## src/rtl/nmul_seq.sv

```systemverilog
// rtl/nmul_seq.sv - sequential Nsize x Nsize shift-and-add multiplier, signed mode under NMUL_SIGNED_EN
module nmul_seq #(
  parameter int Nsize = 4
) (
  input  logic                 Clk,
  input  logic                 Clr,
  input  logic                 Start,
  input  logic [Nsize-1:0]     A,
  input  logic [Nsize-1:0]     B,
`ifdef NMUL_SIGNED_EN
  input  logic                 Sgn,
`endif
  output logic                 Busy,
  output logic                 Done,
  output logic [2*Nsize-1:0]   R
);

  localparam int CW = $clog2(Nsize + 1);

  typedef enum logic [1:0] {IDLE, RUN, DONE} state_t;

  state_t             state_q, state_d;
  logic [Nsize-1:0]   mcand_q;
  logic [Nsize-1:0]   mplr_q;
  logic [2*Nsize-1:0] acc_q;
  logic [2*Nsize-1:0] r_q;
  logic [CW-1:0]      cnt_q;

  logic               accept;
  logic               last;
  logic [Nsize-1:0]   a_ld;
  logic [Nsize-1:0]   b_ld;
  logic [2*Nsize-1:0] addend;
  logic [2*Nsize-1:0] acc_sum;
  logic [2*Nsize-1:0] prod_fix;

`ifdef NMUL_SIGNED_EN
  logic               neg_q;
  logic               neg_ld;

  // Operands are loaded as magnitudes; the product sign is remembered for the final fix-up
  always_comb begin
    a_ld     = (Sgn && A[Nsize-1]) ? -A : A;
    b_ld     = (Sgn && B[Nsize-1]) ? -B : B;
    neg_ld   = Sgn && (A[Nsize-1] ^ B[Nsize-1]);
    prod_fix = neg_q ? -acc_sum : acc_sum;
  end
`else
  // Unsigned build: operands pass straight through, no sign fix-up
  always_comb begin
    a_ld     = A;
    b_ld     = B;
    prod_fix = acc_sum;
  end
`endif

  // Partial product for the current multiplier bit and the running sum
  always_comb begin
    accept  = (state_q != RUN) && Start;
    last    = (state_q == RUN) && (cnt_q == CW'(Nsize - 1));
    addend  = mplr_q[0] ? ({{Nsize{1'b0}}, mcand_q} << cnt_q) : '0;
    acc_sum = acc_q + addend;
  end

  // State register; reset dominates everything including Start
  always_ff @(posedge Clk) begin
    if (!Clr) state_q <= IDLE;
    else      state_q <= state_d;
  end

  // Next-state: DONE behaves like IDLE for accepting a new request
  always_comb begin
    state_d = state_q;
    case (state_q)
      IDLE:    if (Start) state_d = RUN;
      RUN:     if (last)  state_d = DONE;
      DONE:    state_d = Start ? RUN : IDLE;
      default: state_d = IDLE;
    endcase
  end

  // Datapath: load on accept, one multiplier bit per RUN edge, publish on the last bit
  always_ff @(posedge Clk) begin
    if (!Clr) begin
      mcand_q <= '0;
      mplr_q  <= '0;
      acc_q   <= '0;
      cnt_q   <= '0;
      r_q     <= '0;
`ifdef NMUL_SIGNED_EN
      neg_q   <= 1'b0;
`endif
    end else if (accept) begin
      mcand_q <= a_ld;
      mplr_q  <= b_ld;
      acc_q   <= '0;
      cnt_q   <= '0;
`ifdef NMUL_SIGNED_EN
      neg_q   <= neg_ld;
`endif
    end else if (state_q == RUN) begin
      acc_q  <= acc_sum;
      mplr_q <= mplr_q >> 1;
      cnt_q  <= cnt_q + CW'(1);
      if (last) r_q <= prod_fix;
    end
  end

  // Outputs decode straight from registers
  always_comb begin
    Busy = (state_q == RUN);
    Done = (state_q == DONE);
    R    = r_q;
  end

endmodule

```

## config.mk

```make
export PLATFORM = asap7
export DESIGN_NAME = nmul_seq
export DESIGN_NICKNAME = d
export VERILOG_FILES = /design/src/rtl/nmul_seq.sv
export SDC_FILE = /design/constraint.sdc
export NUM_CORES = 1
export LEC_CHECK = 0
export BUFFER_PORTS_ARGS = -buffer_cell BUFx2_ASAP7_75t_R
export CAP_MARGIN = 20
export CORE_ASPECT_RATIO = 1.25
export CORE_MARGIN = 1
export CORE_UTILIZATION = 30
export CORNER = BC
export CTS_BUF_LIST = BUFx16f_ASAP7_75t_R
export DETAILED_ROUTE_END_ITERATION = 7
export SLEW_MARGIN = 10
export SYNTH_ARGS = -nofsm -noshare
export SYNTH_HDL_FRONTEND = slang
export SYNTH_SLANG_ARGS = --single-unit
```

## constraint.sdc

```tcl
# times in ps, capacitances in fF
create_clock -name Clk -period 300 [get_ports Clk]
set_clock_uncertainty 5 [all_clocks]
set_input_delay 0 -clock Clk [delete_from_list [all_inputs] [get_ports Clk]]
set_output_delay 0 -clock Clk [all_outputs]
set_load 10 [all_outputs]
```

; ---- Word-level counts from Yosys, hierarchy flattened
; Index checks and enable logic that the tools add are counted.
[word_totals]
inputBits = 11
n_memories = 0
latchBits = 0
ram_bits = 0
mem_bits_ro = 0
reg_bits = 29
[classes]
bitwise_logic = 2
addsub = 2
mul = 0
magnitude_cmp = 0
reduce_logical = 7
n_mux = 7
shift = 1
div = 0
n_eq_ne = 6
[ops]
columns = cell, count
row1 = adder 8 bit, 1
row2 = 2-to-1 mux 4 bit, 2
row3 = 2-to-1 mux 8 bit, 1
row4 = << shifter 4 x 3 -> 8 bit, 1
row5 = one-hot mux 2 bit (3 select lines), 1
row6 = 2-to-1 mux 2 bit, 2
row7 = != test 2 x 1 -> 1 bit (second input constant), 2
row8 = adder 3 x 1 -> 3 bit (second input constant), 1
row9 = equality test 3 x 2 -> 1 bit (second input constant), 1
row10 = AND reduction 3 bit, 1
row11 = equality test 2 x 1 -> 1 bit (second input constant), 1
row12 = equality test 2 bit (second input constant), 1
row13 = logical AND 1 bit, 2
row14 = logical NOT 2 bit, 1
row15 = != test 2 bit (second input constant), 1
row16 = inverter 1 bit, 2
row17 = AND reduction 2 bit, 1
row18 = nonzero test 2 bit, 1
row19 = OR reduction 2 bit, 1
row20 = 2-to-1 mux 1 bit, 1

; ---- Longest topological paths before layout
; Gate-level depths: netlist of the first run.
[logic_depth]
ltp_word = 4
mapped_depth = 11

; ---- Least setup slack after synthesis of the first run
; OpenSTA, ideal clock, no wires.
[synth_path]
kind = flip-flop to flip-flop
startpoint = register cnt_q[0]
endpoint = register acc_q[5]
n_path_buf = 1
setup_time_ps = 15.0
t_arrival_ps = 270.4
path_stages_with_launch = 12
t_required_ps = 280.0
slack_ps = 9.6
cell_sequence = DFFHQNx1 BUFx6f AND2x2 AO21x1 OR3x1 FAx1 FAx1 MAJx2 MAJx2 XOR2x2 AO21x1 AND2x2
[synth_between]
elab_chain_cells = 3
[synth_lines]
columns = item, line_no
row1 = "start, declared", 27  ; logic [CW-1:0] cnt_q;
row2 = "start signal, assigned", 104  ; cnt_q <= cnt_q + CW'(1);
row3 = << shifter 4 x 3 -> 8 bit, 61  ; addend = mplr_q[0] ? ({{Nsize{1'b0}}, mcand_q} << cnt_q) : '0;
row4 = 2-to-1 mux 8 bit, 61
row5 = adder 8 bit, 62  ; acc_sum = acc_q + addend;
row6 = "end signal, assigned", 102  ; acc_q <= acc_sum;
row7 = "end, declared", 25  ; logic [2*Nsize-1:0] acc_q;
; No other way between the ends.
; A chain may end at the register's enable or synchronous reset.

; ---- Worst setup path in the final report of the first run
; Same ends and word-level chain as after synthesis.

==> flow_metrics.tcl, run 1 <==
set metrics [dict create \
    cts_sinks 29 \
    cts_tree "done" \
    wl_m2_um 223 \
    worst-path-stages 11 \
    dp.cells 321 \
    fin_nets 278 \
    cts_made_buffers 5 \
    crit_family "adder cells" \
    drv_slew 0 \
    cts.clk_slew.worst_paths_ps 7 \
    vias 2100 \
    drt_iter0_markers 44 \
    hp-class "primary input to flop" \
    h-tree-depth 2 \
    setup.worst_path.end_class "flop" \
    ir_drop_mv 3.96 \
    start_util_pct 30.8 \
    drc 0 \
    avgRoutedWirePerCell_um 1.58 \
    slew_headroom_pct 76.9 \
    cp-startpoint "cnt_q[0]" \
    status "complete, no violations" \
    slowest_delay_ps 43 \
    dr.pass1.iters 2 \
    grt_max_degree 21 \
    ys_ff_latch 29 \
    die_area_um2 135 \
    multi_input_area_um2 16.8 \
    slowest_stage "DFFHQNx1" \
    fin_tns_setup_ps 0 \
    syn2layout_area_growth_pct 24.2 \
    cts.path.max_buffers 2 \
    gp_congestion 0.549 \
    rsz0062_at_grt "false" \
    cp.required_ps 316 \
    die_y_um 12.7 \
    fin_cells 344 \
    worstMarginPinSlew_ps 73.8 \
    critPathKind "flop to flop" \
    via_per_inst 6.10 \
    fmax_mhz 3480 \
    core_area_um2 89.8 \
    p_int_uw 340 \
    dpl.hpwl_um 400 \
    critPathLaunchType "flop" \
    rrSetupSlack_ps 13 \
    netlist_instances 223 \
    yosysWarnings 1 \
    cellPowerDensity_nw_per_um2 13100 \
    final_cell_mix "34 x BUFx2, 29 x DFFHQNx1, 25 x INVx1" \
    synth_seq_area_share_pct 30.6 \
    hold_violations 0 \
    cap_viol_max_count 0 \
    fillers 450 \
    finalSetupViolCount 0 \
    root_buffer "BUFx16f" \
    endpoint "acc_q[5]" \
    post_cts_resized 0 \
    reg2regPathDepth 11 \
    combPwrFrac_pct 14.4 \
    path_max_fanout 7 \
    grt_pass1_wl_um 902 \
    synth_nets 236 \
    finalCritPeriodShare_pct 95.8 \
    yosysUniqueCellTypes 37 \
    wl_m4_um 32 \
    pwr-share-seq_pct 35.2 \
    reg2reg_to "acc_q[5]" \
    diodes 0 \
    dr_wl_m3_um 279 \
    post-route-min-period_ps 287 \
    power_leakage_nw 22.9 \
    top_layer "M5" \
    num_rows 39 \
    p_switching_uw 111 \
    io_pins 21 \
    cp_cell_sequence "BUFx6f > INVx4 > AO21x1 > OR3x1 > FAx1 > FAx1 > MAJx2 > MAJx2 > XOR2x2 > AO21x1 > AND2x2" \
    area.sequential_um2 8.46 \
    routed_wl_um 545 \
    grt_use_total_pct 5.16 \
    die_x_um 10.6 \
    pwr-share-clk_pct 50.3 \
    clock_latency_ps 31 \
    ant_nets 0 \
    gr-total-overflow 0 \
    final_common_cell "BUFx2" \
    cp_num_buf_inv 2 \
    r2r_start "cnt_q[0]" \
    swShare_pct 24.5 \
    cp.arrival_ps 303 \
    numPortBuffers 20 \
    synthesis.area_um2 27.7 \
    grt_pass1_vias 1990 \
    drive_above_1_share_pct 45.5 \
    avgSynthCellArea_um2 0.124 \
]
==> worst min-delay path by stage <==
stage | to | cells past startpoint | from
floorplan | mcand_q[0] | 1 | A[0]
global placement | mcand_q[1] | 2 | A[1]
detailed placement | mcand_q[2] | 2 | A[2]
CTS | state_q[0] | 2 | Clr
global route | R[4] | 2 | Clr
finish | R[4] | 2 | Clr
==> state kept, by name, indices dropped and copies added (netlist names) <==
signal / cells
R: 8
acc_q: 8
mcand_q: 4
mplr_q: 4
cnt_q: 3
state_q: 2
==> logic make-up after synthesis <==
group           synth area share (%)
simple gates                    26.9
fa+ha+maj                       2.90
buf+inv                         8.59
compound gates                  26.3
xor+xnor                        4.69
flops                           30.6
==> layer usage <==
layer / up-vias / track usage, %
M6: 0 / 0
M1: 854 / -
M7: - / 0
M5: 0 / 1.31
M3: 70 / 10.7
M4: 13 / 1.91
M2: 1163 / 11.2
==> synth_stat cells, drive strengths merged <==
| library cell | instances | area share, % |
|---|---|---|
| DFFHQN | 29 | 31 |
| INV | 27 | 4.6 |
| NAND2 | 18 | 5.7 |
| AND2 | 17 | 5.6 |
| OA211 | 17 | 7.2 |
| OR3 | 17 | 5.5 |
| AO21 | 16 | 5.1 |
| BUF | 13 | 4.0 |
| AND3 | 8 | 2.6 |
| OA21 | 8 | 3.0 |
| AND4 | 7 | 2.6 |
| NOR2 | 6 | 1.9 |
| XNOR2 | 6 | 3.5 |
| AOI211 | 4 | 2.5 |
| AOI21 | 3 | 1.3 |
| MAJ | 3 | 1.4 |
| OR2 | 3 | 0.95 |
| OR4 | 3 | 1.1 |
| AO211 | 2 | 1.7 |
| AOI221 | 2 | 1.5 |
| AOI22 | 2 | 1.1 |
| FA | 2 | 1.5 |
| OAI21 | 2 | 0.84 |
| XOR2 | 2 | 1.2 |
| AND5 | 1 | 0.42 |
| AO221 | 1 | 0.53 |
| AO22 | 1 | 0.47 |
| NOR3 | 1 | 0.58 |
| OA31 | 1 | 0.79 |
| OA33 | 1 | 0.53 |
==> final cells by class <==
type,instances,area share (%)
Clock buffer,5,4.66
Clock inverter,3,0.509
Inverter,27,3.69
Multi-Input combinational cell,154,49.0
Sequential cell,29,24.6
Tap cell,78,6.62
Timing Repair Buffer,48,10.9
==> power groups by stage <==
stage | Clock [mW] | Sequential, mW | Combinational, mW
after floorplan | 0 | 0.162 | 0.0489
after global placement | 0 | 0.162 | 0.0609
after detailed placement | 0 | 0.162 | 0.0610
after CTS | 0.229 | 0.159 | 0.0651
after global routing | 0.234 | 0.159 | 0.0682
final | 0.227 | 0.159 | 0.0650
==> repair_timing <==
item / 4_1_cts / 5_1_grt
hold buffers: 14 / 0
endpoints found under the hold margin: 8 / 0
setup endpoints to repair: 0 / 4
setup buffers: 0 / 1
==> per-stage QoR <==
stage | setup slack [ps] | area (um2) | utilization (%) | hold WS [ps] | power [mW]
after detailed placement | 4.47 | 31.5 | 35.1 | 17.5 | 0.223
after floorplan | 9.57 | 27.7 | - | 6.08 | 0.210
after global routing | 3.02 | 34.4 | 38.3 | 4.16 | 0.461
after CTS | 6.93 | 34.3 | 38.2 | 3.50 | 0.453
after global placement | 8.59 | 31.5 | 35.1 | 17.3 | 0.223
final | 12.7 | 34.4 | 38.3 | 2.74 | 0.450
No activity file was read; power rests on OpenSTA's default activity.
==> run 2: changes to the inputs <==
Settings changed: CTS_CLUSTER_DIAMETER set to 8, PLACE_DENSITY set to 0.49.
==> run 2 against run 1 <==
  * Via count is 1.8% lower
  * Combinational power hardly changed
  * Register-to-register slack hardly changed
  * Clock power is 3% lower
  * First-iteration DRC count is 39% lower
  * Sequential share of layout area hardly changed
  * Critical path depth stayed put
  * Critical endpoint unchanged
  * Fmax is 0.52% lower
  * Global-route usage is 0.19 points higher
  * Total power is 1.2% lower
==> flow_metrics.tcl, run 2 (same netlist as run 1, synthesis figures left out) <==
set metrics [dict create \
    cts.clk_slew.worst_paths_ps 7 \
    swShare_pct 23.9 \
    fin_cells 343 \
    final_cell_mix "34 x BUFx2, 29 x DFFHQNx1, 26 x INVx1" \
    diodes 0 \
    fin_area_um2 34.4 \
    finalCritPeriodShare_pct 96.3 \
    ant_nets 0 \
    hold_violations 0 \
    hp-class "primary input to flop" \
    cts_made_buffers 5 \
    die_x_um 10.6 \
    place_area_um2 31.6 \
    m2_usage_pct 10.8 \
    grt-busiest-layer "M3" \
    die_y_um 12.7 \
    dpl.hpwl_um 428 \
    gp_congestion 0.549 \
    dp.cells 321 \
    ir_drop_mv 4.15 \
    grt_use_total_pct 5.35 \
    cts_sinks 29 \
    pwr-share-clk_pct 49.8 \
    fin_tns_setup_ps 0 \
    drv_slew 0 \
    syn2layout_area_growth_pct 24.2 \
    cts.path.max_buffers 2 \
    avgRoutedWirePerCell_um 1.63 \
    cts_tree "done" \
    numPortBuffers 20 \
    slew_headroom_pct 77.7 \
    critPathLaunchType "flop" \
    post-route-min-period_ps 289 \
    gr-usage-m3_pct 11.7 \
    final_common_cell "BUFx2" \
    whs_ps 4.24 \
    drc 0 \
    h-tree-depth 2 \
    rsz0062_at_grt "false" \
    routed_wl_um 559 \
    cellPowerDensity_nw_per_um2 12900 \
    setup.worst_path.end_class "flop" \
    pwr-share-seq_pct 35.6 \
    p_int_uw 339 \
    die_area_um2 135 \
    power_leakage_nw 23.1 \
    status "complete, no violations" \
    via_per_inst 6.01 \
    gr-total-overflow 0 \
    grt_pass1_vias 1952 \
    cp.arrival_ps 305 \
    combPwrFrac_pct 14.6 \
    io_pins 21 \
    drive_above_1_share_pct 44.9 \
    path_max_fanout 7 \
    fillers 460 \
    cap_viol_max_count 0 \
    dr.pass1.iters 2 \
    vias 2062 \
    p_switching_uw 106 \
    start_util_pct 30.8 \
    drt_iter0_markers 27 \
    root_buffer "BUFx16f" \
    grtUsagem4_pct 1.85 \
    fmax_mhz 3460 \
    critPathKind "flop to flop" \
    fin_nets 278 \
    cp.required_ps 316 \
    grt_max_degree 21 \
    finalSetupViolCount 0 \
    grt_pass1_wl_um 917 \
    clock_latency_ps 31 \
    core_area_um2 89.8 \
    worstMarginPinSlew_ps 71.4 \
    num_rows 39 \
]
run 2: repair_timing:
action,in CTS,in global routing
hold buffers,14,0
resized for setup,0,0
endpoints found under the setup margin,0,1
setup buffers,0,1
endpoints found under the hold margin,8,0
run 2: metrics by stage:
step | util, % | total power, mW | worst slack (ps)
after floorplan | - | 0.210 | 9.57
after global placement | 35.1 | 0.223 | 8.03
after detailed placement | 35.1 | 0.223 | 5.38
after CTS | 38.2 | 0.448 | 7.79
after global routing | 38.3 | 0.456 | 1.34
final | 38.3 | 0.445 | 11.2
run 2: routing by layer:
metal | vias to the layer above | routed length, um
M1 | 854 | -
M2 | 1124 | 224
M3 | 70 | 298
M4 | 14 | 26
M5 | 0 | 10
M6 | 0 | 0
M7 | - | 0
run 2: worst paths after layout:
path                            slack [ps]  depth (start not counted)    endpoint       from
worst max-delay path                    11                         11    acc_q[5]   cnt_q[0]
worst min-delay path                     4                          2  state_q[0]        Clr
worst max register to register          11                         11    acc_q[5]   cnt_q[0]
worst min register to register          35                          1   mplr_q[0]  mplr_q[1]
run 2: critical path: stages (launching register included):
cell and delay (ps):
DFFHQNx1 42, BUFx6f 18, INVx4 5, AO21x1 16
OR3x1 24, FAx1 30, FAx1 31, MAJx2 29
MAJx2 23, XOR2x2 26, AO21x1 13, AND2x2 14
run 2: layout make-up:
cell class              count  area, um2  share of cell area, %
clock buffers               5       1.60                   4.67
clock inverters             2      0.102                  0.297
inverters                  27       1.27                   3.69
multi-input cells         154       16.8                   49.0
flip-flops and latches     29       8.46                   24.6
well taps                  78       2.27                   6.62
repair buffers             48       3.82                   11.1
run 2: power by group through the flow:
stage | registers, mW | clock network (mW) | logic, mW
after global placement | 0.162 | 0 | 0.0616
final | 0.159 | 0.221 | 0.0650
after CTS | 0.159 | 0.224 | 0.0655
after detailed placement | 0.162 | 0 | 0.0614
after global routing | 0.159 | 0.229 | 0.0682
after floorplan | 0.162 | 0 | 0.0489
